### src/rtl/led_pkg.sv
// led_pkg: shared brightness constants and helpers for the LED trail PWM block
//   LED_PWM_BITS   default level width
//   LED_COUNT      number of LEDs per bank
//   level_max()    full-brightness level for a given width
//   half_level()   threshold below which the tail turns green as well
package led_pkg;
    localparam int LED_PWM_BITS = 4;
    localparam int LED_COUNT = 8;

    function automatic int level_max(input int bits);
        return (1 << bits) - 1;
    endfunction

    function automatic int half_level(input int bits);
        return 1 << (bits - 1);
    endfunction

    localparam int LED_LEVEL_MAX = level_max(LED_PWM_BITS);
    localparam int LED_HALF_LEVEL = half_level(LED_PWM_BITS);
endpackage

### src/rtl/led_trail_cell.sv
// led_trail_cell: one LED's brightness level, set/clear/decay update and PWM output
//   clk, reset     clock, asynchronous active-high reset
//   pattern_bit    head lit for this LED
//   trail_en       1 = decaying afterglow, 0 = hard on/off
//   decay_tick     one-cycle decay strobe shared by all cells
//   pwm_cnt        shared free-running PWM counter
//   led_r, led_g   registered red / green drive
module led_trail_cell
    import led_pkg::*;
#(
    parameter int PWM_BITS = LED_PWM_BITS
) (
    input  logic                clk,
    input  logic                reset,
    input  logic                pattern_bit,
    input  logic                trail_en,
    input  logic                decay_tick,
    input  logic [PWM_BITS-1:0] pwm_cnt,
    output logic                led_r,
    output logic                led_g
);
    localparam logic [PWM_BITS-1:0] LMAX = PWM_BITS'(level_max(PWM_BITS));
    localparam logic [PWM_BITS-1:0] HALF = PWM_BITS'(half_level(PWM_BITS));

    logic [PWM_BITS-1:0] r_level;
    logic [PWM_BITS-1:0] w_next;
    logic                w_on;
    logic                w_dim;

    // Head wins over everything, including a coincident decay tick; decay saturates at 0
    assign w_next = pattern_bit ? LMAX :
                    !trail_en ? '0 :
                    (decay_tick && r_level != '0) ? r_level - PWM_BITS'(1) : r_level;
    // Full level is forced on so the head never flickers at pwm_cnt == LMAX
    assign w_on  = (r_level == LMAX) || (r_level > pwm_cnt);
    assign w_dim = r_level < HALF;

    always_ff @(posedge clk or posedge reset) begin
        if (reset) begin
            r_level <= '0;
            led_r   <= 1'b0;
            led_g   <= 1'b0;
        end else begin
            r_level <= w_next;
            led_r   <= w_on;
            led_g   <= w_on && w_dim;
        end
    end
endmodule

### src/rtl/led_trail_pwm.sv
// led_trail_pwm: 8-LED chaser with decaying PWM afterglow and tail colour shift
//   clk, reset     clock, asynchronous active-high reset
//   pattern_in     chaser pattern, bit i = LED i head lit
//   trail_en       1 = decaying afterglow trail, 0 = hard on/off
//   led_r, led_g   registered PWM drive for red / green banks
module led_trail_pwm
    import led_pkg::*;
#(
    parameter int PWM_BITS  = LED_PWM_BITS,
    parameter int DECAY_EXP = 18
) (
    input  logic                 clk,
    input  logic                 reset,
    input  logic [LED_COUNT-1:0] pattern_in,
    input  logic                 trail_en,
    output logic [LED_COUNT-1:0] led_r,
    output logic [LED_COUNT-1:0] led_g
);
    logic [DECAY_EXP-1:0] r_presc;
    logic [PWM_BITS-1:0]  r_pwm_cnt;
    logic                 w_decay_tick;

    assign w_decay_tick = &r_presc;

    // Both counters wrap naturally at their width
    always_ff @(posedge clk or posedge reset) begin
        if (reset) begin
            r_presc   <= '0;
            r_pwm_cnt <= '0;
        end else begin
            r_presc   <= r_presc + DECAY_EXP'(1);
            r_pwm_cnt <= r_pwm_cnt + PWM_BITS'(1);
        end
    end

    for (genvar i = 0; i < LED_COUNT; i++) begin : g_cell
        led_trail_cell #(.PWM_BITS(PWM_BITS)) u_cell (
            .clk        (clk),
            .reset      (reset),
            .pattern_bit(pattern_in[i]),
            .trail_en   (trail_en),
            .decay_tick (w_decay_tick),
            .pwm_cnt    (r_pwm_cnt),
            .led_r      (led_r[i]),
            .led_g      (led_g[i])
        );
    end
endmodule

### config.mk
export PLATFORM = ihp-sg13g2
export DESIGN_NAME = led_trail_pwm
export DESIGN_NICKNAME = d
export VERILOG_FILES = /design/src/rtl/led_pkg.sv /design/src/rtl/led_trail_cell.sv /design/src/rtl/led_trail_pwm.sv
export SDC_FILE = /design/constraint.sdc
export NUM_CORES = 1
export LEC_CHECK = 0
export BUFFER_PORTS_ARGS = -buffer_cell sg13g2_buf_4
export CAP_MARGIN = 20
export CORE_MARGIN = 22
export CORE_UTILIZATION = 65
export DETAILED_ROUTE_END_ITERATION = 12
export GPL_TIMING_DRIVEN = 1
export PLACE_DENSITY = 0.95
export SYNTH_ARGS = -nofsm -noshare
export SYNTH_HDL_FRONTEND = slang
export SYNTH_HIERARCHICAL = 1
export SYNTH_SLANG_ARGS = --single-unit
export TNS_END_PERCENT = 30
### constraint.sdc
create_clock -name clk -period 2.57 [get_ports clk]
set_input_delay 0.3855 -clock clk [delete_from_list [all_inputs] [get_ports clk]]
set_output_delay 0.3855 -clock clk [all_outputs]
set_load 0.02 [all_outputs]
==> results by group, run 1 <==
Critical path
  – Cells on worst reg2reg path: 9
  – Reg2Reg Capture Point: g_cell[3].u_cell/r_level[2]$_DFFE_PP0P_
  – Maximum fanout along the worst path: 8
  – Crit path DAT: 2.14 ns
  – Critical Path Slowest Stage Cell: and3_1
  – R2R Setup Slk: about 0.64 ns
  – Cells along the critical path: nand4_1 > nor4_2 > and3_1 > buf_1 > buf_1 > nand2b_2 > or3_1 > o21ai_1 > a21o_1
  – Endpoint class of the critical path: flip-flop
  – RR Startpoint: r_presc[1]$_DFF_PP0_
  – Delay of the slowest critical-path stage: 0.29 ns
  – Type of origin of the critical path: flip-flop
  – Req. time, crit path: roughly 2.8 ns
  – CP delay by family, top: simple AND/OR/NAND/NOR gates
  – Buffers & Inverters on Critical Path: 2
  – Crit path top cell by count: buf_1
  – Crit Path Category: flip-flop to flip-flop

GRT
  – First-pass GRT wire length: about 19 mm
  – Grt total ovfl: 0
  – Initial antenna violation count: 0
  – Vias in the first global route: about 3100
  – Largest net degree at the start of global routing: 17
  – Overall routing resource usage: 0.0756

Synthesis
  – Top post-synthesis cells by area: dfrbpq_1, a21o_1, o21ai_1
  – Synthesized area: 6830 µm²
  – Mapped Cells: approximately 420
  – Syn Nets: 435
  – Synthesis Warnings: 11
  – Synth top area share: 0.502
  – Sequential area share after synthesis: 0.502
  – Post-synth top area cell: dfrbpq_1
  – Mapped Avg Cell Area: around 16 µm²
  – Netlist cell types: 23
  – Ys flop type: dfrbpq_1
  – Flops & latches, synth: 70

Power and ir drop
  – Pwr Density: approximately 310 nW/µm²
  – Final Total Pwr: roughly 2.4 mW
  – Peak VDD IR: between 3 and 4 mV
  – Leak: a little over 200 nW

CTS
  – Resized Gates After CTS: 0
  – Worst-skew pair later-pin latency: 0.33 ns
  – CTS max path bufs: 2
  – Hold_buf cts: 0
  – Reg clk slew, reported paths: roughly 0.030 ns
  – CTS tree: done
  – Clk sinks: 70
  – Htree depth: 4
  – # Post-CTS Setup Buffers: 0
  – Clk root buf: buf_4
  – Total CTS buffers: 17

Die
  – CORE AREA: approximately 10000 µm²
  – Starting Density: 0.680
  – Ports: 27
  – Chip Height: about 150 µm
  – Row count: 26
  – Number of well taps: 0
  – Die area: between 20000 and 25000 µm²
  – Die width: about 150 µm

Placement
  – Dpl cell area: 7330 µm²
  – Post-detail-place hpwl: around 8.4 mm
  – Routability congestion estimate: between 0.4 and 0.5
  – Port Buffers: 26
  – Placed Cells: 469
  – DP Worst Slack: around 0.7 ns

STA
  – Post-layout min period: 1.93 ns
  – Slew @ Worst Pin: around 0.22 ns
  – Final Hold Fails: 0
  – Clock skew: 0.00572 ns
  – Max-fanout violation count: 1
  – Setup WS post-layout: about 0.64 ns
  – Setup TNS: 0 ns
  – Hold_ws: between 0.2 and 0.25 ns
  – Period utilization: 0.749
  – Fmax: roughly 520 MHz
  – RSZ-0062 raised after global routing: false
  – Relative slew slack: 0.912
  – Max Slew Vio Count: 0
  – Setup Viol. Count Final: 0

Layout
  – Layout cell share with drive strength beyond 1: 0.107
  – Final nets: 499
  – Finished Layout Cells: 496
  – Core Util, Final: 0.774
  – Layout fillers: 392
  – Commonest non-fill, non-tap cells in the layout: dfrbpq_1, o21ai_1, inv_1, a21o_1, nand2b_1
  – Design Area, Final: between 7000 and 8000 µm²
  – N_diodes: 0
  – Commonest non-fill, non-tap cell in the layout: dfrbpq_1
  – Layout area overhead: 13.8%

Routing
  – WL Metal2: approximately 6.1 mm
  – Pre-antenna DRT Iters: 4
  – DRC Markers: 0
  – Total Wirelength: 11.4 mm
  – Vias per cell: 6.60
  – Routed wl Metal3: around 4.6 mm
  – DR iter-0 viols: around 240
  – Drt wl/cell: approximately 23 µm
  – Routed wl Metal4: about 730 µm
  – DR vias: approximately 3300
  – Remaining antenna violation count: 0

Min path
  – Hold Path Class: input pin to flip-flop
  – Hold Path Origin: pattern_in[4]
  – Worst hold path depth: 2
  – Hold EP: g_cell[4].u_cell/r_level[2]$_DFFE_PP0P_

Run status
  – Run status: finished with violations
  – Failing checks: fanout limit

Job
  – Maximum capacitance violations: 0
==> how the worst max path moves through the flow <==
stage	from	cells past startpoint	to
finish	r_presc[1]$_DFF_PP0_	9	g_cell[3].u_cell/r_level[2]$_DFFE_PP0P_
detailed placement	r_presc[0]$_DFF_PP0_	9	g_cell[3].u_cell/r_level[2]$_DFFE_PP0P_
global placement	r_presc[0]$_DFF_PP0_	9	g_cell[3].u_cell/r_level[2]$_DFFE_PP0P_
CTS	r_presc[0]$_DFF_PP0_	9	g_cell[3].u_cell/r_level[2]$_DFFE_PP0P_
global route	r_presc[0]$_DFF_PP0_	9	g_cell[3].u_cell/r_level[2]$_DFFE_PP0P_
floorplan	r_presc[1]$_DFF_PP0_	7	g_cell[0].u_cell/r_level[2]$_DFFE_PP0P_
==> layout make-up <==
| type | count | area, µm² | share of cell area |
|---|---|---|---|
| Multi-Input combinational cell | 318 | 3190 | 0.410 |
| Clock inverter | 10 | 54.4 | 0.00700 |
| Inverter | 35 | 191 | 0.0245 |
| Timing Repair Buffer | 46 | 523 | 0.0672 |
| Sequential cell | 70 | 3430 | 0.441 |
| Clock buffer | 17 | 392 | 0.0504 |
==> synthesized netlist by cell type, drive strengths merged, types with 6 or more instances <==
| cell type | instances |
|---|---|
| nor2b | 16 |
| nand2 | 29 |
| nand3 | 22 |
| a21oi | 16 |
| nand2b | 40 |
| or3 | 8 |
| xor2 | 6 |
| nand4 | 15 |
| a22oi | 8 |
| and2 | 9 |
| o21ai | 48 |
| nor2 | 26 |
| a21o | 40 |
| dfrbpq | 70 |
| nor3 | 16 |
| inv | 35 |
| xnor2 | 14 |
==> sequential cells by signal, indices dropped and copies added, names as in the netlist <==
register and flops:
g_cell.u_cell/led_g 8, r_presc 18, g_cell.u_cell/led_r 8, g_cell.u_cell/r_level 32, r_pwm_cnt 4
==> power by group <==
part	switching, mW	internal, mW	total [mW]
Clock	0.296	0.480	0.776
Sequential	0.0343	1.46	1.50
Combinational	0.0725	0.0644	0.137
Total	0.402	2.01	2.41
==> worst reg2reg max path, stage by stage (launching register included) <==
cell,delay [ns]
dfrbpq_1,0.23
nand4_1,0.19
nor4_2,0.24
and3_1,0.29
buf_1,0.14
buf_1,0.19
nand2b_2,0.13
or3_1,0.17
o21ai_1,0.10
a21o_1,0.12
==> kinds of logic (layout without fill, tap and decap cells) <==
logic type | count (synthesis) | after routing | share of synthesized area
DFF | 70 | 70 | 0.502
AOI/OAI and AO/OA | 112 | 112 | 0.172
buffers and inverters | 36 | 108 | 0.0314
and+or+nand+nor | 186 | 186 | 0.252
xor gates and xnor gates | 20 | 20 | 0.0425
==> routing by layer <==
metal / track usage / part of all wire / vias to the layer above
Metal5: 0 / 0 / -
Metal1: - / - / 1660
Metal4: 0.00108 / 0.064 / 0
Metal2: 0.206 / 0.53 / 1491
Metal3: 0.107 / 0.40 / 125
No activity file was read; power rests on OpenSTA's default activity.
==> inputs of run 2 (changes only) <==
Settings changed: CORE_UTILIZATION 65 to 54, PLACE_DENSITY 0.95 to 0.86.
Clock period 2.57 ns to 1.6 ns, I/O delays scaled along.
==> run 2 against run 1 <==
The flow still finishes with violations (fanout limit). First-iteration DRC count decreased by 2.1%. Fmax is 30% higher. Wire length shrank 0.27%. Critical path depth is 1 lower. Worst hold slack got worse by 0.15 ns.
==> results by group, run 2 (synthesized netlist as in run 1, its figures left out) <==
Run status
  – Run status: finished with violations
  – Failing checks: fanout limit

GRT
  – Vias in the first global route: 3023 (-1.0%)
  – Grt total ovfl: 0 (unchanged)
  – Largest net degree at the start of global routing: 17 (unchanged)
  – First-pass GRT wire length: 18.3 mm (-2.0%)
  – Overall routing resource usage: 0.0655 (-0.0101)
  – Initial antenna violation count: 0 (unchanged)

Critical path
  – Cells on worst reg2reg path: 8 (-1)
  – Launch point of the worst path: r_presc[2]$_DFF_PP0_
  – Maximum fanout along the worst path: 6 (-2)
  – RR Startpoint: r_presc[2]$_DFF_PP0_
  – Crit path DAT: 1.70 ns (-0.44 ns)
  – Delay of the slowest critical-path stage: 0.22 ns (-0.07 ns)
  – R2R Setup Slk: 0.12 ns (-0.53 ns)
  – Type of origin of the critical path: flip-flop
  – Req. time, crit path: 1.82 ns (-0.96 ns)
  – Critical Path Slowest Stage Cell: dfrbpq_1
  – Cells along the critical path: nand4_1 > nor4_2 > and3_1 > buf_2 > nand2b_2 > or3_1 > o21ai_1 > a21o_1
  – Critical Path Sink: g_cell[2].u_cell/r_level[2]$_DFFE_PP0P_
  – Crit Path Category: flip-flop to flip-flop
  – Reg2Reg Capture Point: g_cell[2].u_cell/r_level[2]$_DFFE_PP0P_
  – Endpoint class of the critical path: flip-flop

Routing
  – Total Wirelength: 11.4 mm (-0.27%)
  – DR iter-0 viols: 231 (-2.1%)
  – Drt wl/cell: 22.6 µm (-1.5%)
  – Vias per cell: 6.40 (-3.1%)
  – DRC Markers: 0 (unchanged)
  – Remaining antenna violation count: 0 (unchanged)
  – DR vias: 3213 (-1.9%)
  – Pre-antenna DRT Iters: 4 (unchanged)

STA
  – Slew @ Worst Pin: 0.226 ns (+0.00627 ns)
  – Max-fanout violation count: 1 (unchanged)
  – Post-layout min period: 1.48 ns (-0.443 ns)
  – Period utilization: 0.926 (+0.177)
  – Final Hold Fails: 0 (unchanged)
  – Max Slew Vio Count: 0 (unchanged)
  – Setup WS post-layout: 0.118 ns (-0.527 ns)
  – Clock skew: 0.00642 ns (+0.000703 ns)
  – Setup TNS: 0 ns (unchanged)
  – Relative slew slack: 0.910 (-0.00250)
  – Fmax: 675 MHz (+30%)
  – Setup Viol. Count Final: 0 (unchanged)

Die
  – CORE AREA: 12300 µm² (+23%)
  – Ports: 27 (unchanged)
  – Die area: 24500 µm² (+14%)
  – Row count: 29 (+12%)
  – Starting Density: 0.555 (-0.125)
  – Chip Height: 156 µm (+6.8%)
  – Number of well taps: 0 (unchanged)
  – Die width: 156 µm (+6.8%)

Power and ir drop
  – Leak: 333 nW (+64%)
  – Pwr Density: 496 nW/µm² (+60%)
  – Peak VDD IR: 3.71 mV (+8.7%)

Layout
  – Commonest non-fill, non-tap cells in the layout: dfrbpq_1, o21ai_1, inv_1, a21o_1, nand2b_1
  – Max reg flops: 32 (unchanged)
  – Commonest non-fill, non-tap cell in the layout: dfrbpq_1
  – Top flop regs: g_cell.u_cell/r_level (32), r_presc (18)
  – N_diodes: 0 (unchanged)
  – Largest reg by FF count: g_cell.u_cell/r_level
  – Layout area overhead: 14.6%
  – Layout cell share with drive strength beyond 1: 0.118 (+0.0107)
  – Final nets: 505 (+1.2%)

Min path
  – Hold Path Origin: pattern_in[6]
  – Hold Path Class: input pin to flip-flop

CTS
  – Total CTS buffers: 17 (unchanged)
  – Htree depth: 4 (unchanged)
  – Hold_buf cts: 0 (unchanged)
  – Worst-skew pair later-pin latency: 0.34 ns (about the same)
  – Clk root buf: buf_4
  – CTS max path bufs: 2 (unchanged)
  – Clk sinks: 70 (unchanged)
  – Reg clk slew, reported paths: 0.03 ns (about the same)
  – CTS tree: done

Placement
  – Post-detail-place hpwl: 8.33 mm (-0.96%)
  – DP Worst Slack: 0.0208 ns (-0.667 ns)
  – Port Buffers: 26 (unchanged)
  – Routability congestion estimate: 0.492 (-1.6%)

Job
  – Maximum capacitance violations: 0 (unchanged)
run 2: cell count changes in the layout (fill, tap and decap cells not counted):
cell      delta
buf_1        +2
buf_2        +4
dfrbpq_1     -2
dfrbpq_2     +2
run 2: where the power goes:
part,switching (mW),internal [mW],total [mW]
combinational,0.116,0.104,0.220
clock,0.483,0.772,1.25
sequential,0.0554,2.35,2.41
total,0.654,3.23,3.88
run 2: how the worst min path moves through the flow:
stage | endpoint | slack (ns) | cells after the start
final | g_cell[6].u_cell/r_level[3]$_DFFE_PP0P_ | 0.07 | 2
after floorplan | r_presc[14]$_DFF_PP0_ | 0.26 | 1
after detailed placement | r_presc[14]$_DFF_PP0_ | 0.27 | 1
after CTS | g_cell[1].u_cell/r_level[1]$_DFFE_PP0P_ | 0.06 | 2
after global placement | r_presc[15]$_DFF_PP0_ | 0.27 | 1
after global routing | g_cell[6].u_cell/r_level[2]$_DFFE_PP0P_ | 0.03 | 2
run 2: stage by stage:
stage / cells / cell area, µm² / hold slack [ns] / utilization / total power [mW]
2_1_floorplan: 424 / 6830 / 0.256 / - / 2.55
3_3_place_gp: 473 / 7360 / 0.268 / 0.598 / 2.63
3_5_place_dp: 473 / 7360 / 0.272 / 0.598 / 2.64
4_1_cts: 500 / 7810 / 0.0568 / 0.634 / 3.91
5_1_grt: 502 / 7830 / 0.0253 / 0.636 / 4.01
6_report: 502 / 7830 / 0.0686 / 0.636 / 3.88
run 2: area by class of cell:
cell class | count | area [µm²]
fill | 601 | 4480
sequential | 70 | 3430
multi-input combinational | 318 | 3190
timing repair buffer | 52 | 573
clock buffer | 17 | 392
inverter | 35 | 191
clock inverter | 10 | 54.4
run 2: per-layer routing:
layer	vias up	wire length, µm	part of all wire	global-route usage
Metal5	-	0	0	0
Metal2	1453	6360	0.56	0.177
Metal4	0	380	0.033	0.00152
Metal3	87	4630	0.41	0.0942
Metal1	1673	-	-	-
run 2: timing repair:
item	4_1_cts	5_1_grt
setup buffers	0	2
setup endpoints to repair	0	19
resized for setup	0	4
run 2: critical path, delay by kind of cell, from the launching register on:
family / cells / cell delay [ns]
compound gates: 2 / 0.21
buf+inv: 1 / 0.13
flops: 1 / 0.22
simple gates: 5 / 0.79
==> inputs of run 3 (changes only) <==
Settings changed: CORE_UTILIZATION 54 to 55, CTS_BUF_LIST from default to sg13g2_buf_8, PLACE_DENSITY 0.86 to 0.87.
==> run 3 against run 2 <==
The run still ends with fanout limit unresolved. First-iteration DRC count grew 1.3%. Wire length shrank 0.40%. Count of clock-buffer cells in the layout is the same. Critical path depth is the same. Global-route usage is essentially flat. Setup slack lost 0.030 ns. Core utilization grew 1.0 points. Cell area grew 0.28%. Non-clock buffer count grew 2. Sequential power is essentially flat. Register-to-register slack lost 0.03 ns. Critical path type unchanged. Largest cell class unchanged.
==> results by group, run 3 (synthesized netlist as in run 1, its figures left out) <==
STA
  – Relative slew slack: 0.913 (+0.00313)
  – Final Hold Fails: 0 (unchanged)
  – Max Slew Vio Count: 0 (unchanged)
  – Clock skew: 0.00430 ns (-0.00212 ns)
  – Setup TNS: 0 ns (unchanged)
  – Post-layout min period: 1.51 ns (+0.0298 ns)
  – Max-fanout violation count: 1 (unchanged)
  – Setup Viol. Count Final: 0 (unchanged)
  – Fmax: 661 MHz (-2.0%)
  – Hold_ws: 0.181 ns (+0.113 ns)
  – Setup WS post-layout: 0.0879 ns (-0.0298 ns)
  – Slew @ Worst Pin: 0.218 ns (-0.00785 ns)
  – Period utilization: 0.945 (+0.0186)

Layout
  – Layout cell share with drive strength beyond 1: 0.115 (-0.00245)
  – Largest reg by FF count: g_cell.u_cell/r_level
  – Core Util, Final: 0.646 (+0.0100)
  – N_diodes: 0 (unchanged)
  – Commonest non-fill, non-tap cells in the layout: dfrbpq_1, o21ai_1, inv_1, a21o_1, nand2b_1
  – Top flop regs: g_cell.u_cell/r_level (32), r_presc (18)
  – Final nets: 507 (+0.40%)
  – Layout area overhead: 15.0%
  – Finished Layout Cells: 504 (+0.40%)
  – Design Area, Final: 7850 µm² (+0.28%)
  – Max reg flops: 32 (unchanged)
  – Commonest non-fill, non-tap cell in the layout: dfrbpq_1

Routing
  – Pre-antenna DRT Iters: 4 (unchanged)
  – Drt wl/cell: 22.5 µm (-0.80%)
  – Total Wirelength: 11.3 mm (-0.40%)
  – Remaining antenna violation count: 0 (unchanged)
  – DR iter-0 viols: 234 (+1.3%)
  – Vias per cell: 6.43 (+0.41%)
  – DRC Markers: 0 (unchanged)
  – DR vias: 3239 (+0.81%)

Critical path
  – Endpoint class of the critical path: flip-flop
  – Crit path DAT: 1.62 ns (-0.08 ns)
  – Req. time, crit path: 1.71 ns (-0.11 ns)
  – R2R Setup Slk: 0.09 ns (-0.03 ns)
  – Reg2Reg Capture Point: g_cell[5].u_cell/r_level[2]$_DFFE_PP0P_
  – Type of origin of the critical path: flip-flop
  – RR Startpoint: r_presc[8]$_DFF_PP0_
  – Crit Path Category: flip-flop to flip-flop
  – Cells on worst reg2reg path: 8 (unchanged)
  – Maximum fanout along the worst path: 5 (-1)

CTS
  – CTS tree: done
  – CTS max path bufs: 2 (unchanged)
  – Hold_buf cts: 0 (unchanged)
  – Clk root buf: buf_8
  – Total CTS buffers: 17 (unchanged)
  – Clk sinks: 70 (unchanged)
  – Worst-skew pair later-pin latency: 0.23 ns (-0.11 ns)
  – Htree depth: 4 (unchanged)
  – Reg clk slew, reported paths: 0.03 ns (about the same)

GRT
  – Largest net degree at the start of global routing: 17 (unchanged)
  – Global routing's busiest layer: Metal2
  – First-pass GRT wire length: 18.1 mm (-0.94%)
  – Grt total ovfl: 0 (unchanged)
  – Initial antenna violation count: 0 (unchanged)
  – Vias in the first global route: 2978 (-1.5%)
  – GR Metal4 Demand/Resource: 0 (-0.00152)
  – Overall routing resource usage: 0.0655 (about the same)
  – GR Metal3 Demand/Resource: 0.0945 (+0.000241)
  – GR Layer Usage Metal2: 0.178 (+0.00136)

Power and ir drop
  – Leak: 320 nW (-3.9%)
  – Final Total Pwr: 3.90 mW (+0.33%)
  – Logic pwr share: 0.057 (about the same)
  – Pwr Density: 496 nW/µm² (about the same)
  – Internal power: 3.25 mW (+0.60%)
  – Net Sw Frac: 0.166 (-0.00224)
  – Peak VDD IR: 18.8 mV (+410%)
  – Net switching power of the design: 647 µW (-1.0%)
  – Power share of the clock group: 0.325 (+0.002)
  – Sequential power share: 0.619 (about the same)

Die
  – Die area: 24200 µm² (-1.3%)
  – Number of well taps: 0 (unchanged)
  – CORE AREA: 12200 µm² (-1.3%)
  – Starting Density: 0.562 (+0.00720)
  – Die width: 155 µm (-0.66%)
  – Row count: 29 (unchanged)
  – Ports: 27 (unchanged)
  – Chip Height: 155 µm (-0.66%)

Min path
  – Hold EP: g_cell[6].u_cell/r_level[3]$_DFFE_PP0P_
  – Worst hold path depth: 2 (unchanged)
  – Hold Path Origin: pattern_in[6]
  – Hold Path Class: input pin to flip-flop

Placement
  – Port Buffers: 26 (unchanged)
  – Routability congestion estimate: 0.492 (+0.12%)
  – Placed Cells: 472 (-0.21%)
  – Post-detail-place hpwl: 8.28 mm (-0.69%)
  – Dpl cell area: 7350 µm² (about the same)
  – DP Worst Slack: 0.0212 ns (+0.000434 ns)

Run status
  – Run status: finished with violations
  – Failing checks: fanout limit

Job
  – Maximum capacitance violations: 0 (unchanged)
-- run 3: changes by cell type in the layout (fill, tap and decap cells not counted), sizes merged --
cell	previous run	this run
buf	69	71
-- run 3: worst max-delay path, stage by stage, from the launching register on --
cell and delay [ns]:
dfrbpq_1 0.23, nand4_1 0.16, nor4_2 0.20, and3_1 0.18
buf_1 0.15, nand2b_2 0.11, or3_1 0.16, o21ai_1 0.09
a21o_1 0.12
-- run 3: how the worst max path moves through the flow --
stage / slack [ns] / from / cells after the start / end
after global placement: 0.11 / r_presc[0]$_DFF_PP0_ / 8 / g_cell[7].u_cell/r_level[2]$_DFFE_PP0P_
after detailed placement: 0.02 / r_presc[0]$_DFF_PP0_ / 8 / g_cell[4].u_cell/r_level[2]$_DFFE_PP0P_
after CTS: 0.03 / r_presc[0]$_DFF_PP0_ / 8 / g_cell[4].u_cell/r_level[2]$_DFFE_PP0P_
final: 0.09 / r_presc[8]$_DFF_PP0_ / 8 / g_cell[5].u_cell/r_level[2]$_DFFE_PP0P_
after floorplan: 0.11 / r_presc[1]$_DFF_PP0_ / 7 / g_cell[0].u_cell/r_level[2]$_DFFE_PP0P_
after global routing: -0.003 / r_presc[8]$_DFF_PP0_ / 9 / g_cell[4].u_cell/r_level[2]$_DFFE_PP0P_
-- run 3: per-layer routing --
metal   routed length [µm]  vias up  part of all wire
Metal5                  21        -            0.0019
Metal4                 465        2             0.041
Metal1                   -     1687                 -
Metal3                4570      103              0.40
Metal2                6270     1447              0.55
-- run 3: what timing repair did --
item	CTS	global route
gates resized for setup	0	3
setup buffers	1	4
setup endpoints to repair	1	12
pin swaps	0	3
-- run 3: layout make-up --
| class | count | area, µm² |
|---|---|---|
| inverters | 35 | 191 |
| multi-input cells | 318 | 3190 |
| repair buffers | 54 | 588 |
| fillers | 601 | 4300 |
| clock inverters | 10 | 54.4 |
| clock buffers | 17 | 401 |
| flip-flops and latches | 70 | 3430 |
-- run 3: power by group through the flow --
stage               clock [mW]  sequential [mW]  combinational, mW
floorplan                    0             2.42              0.135
global placement             0             2.42              0.210
detailed placement           0             2.42              0.219
CTS                       1.29             2.41              0.220
global route              1.36             2.41              0.244
finish                    1.27             2.41              0.220
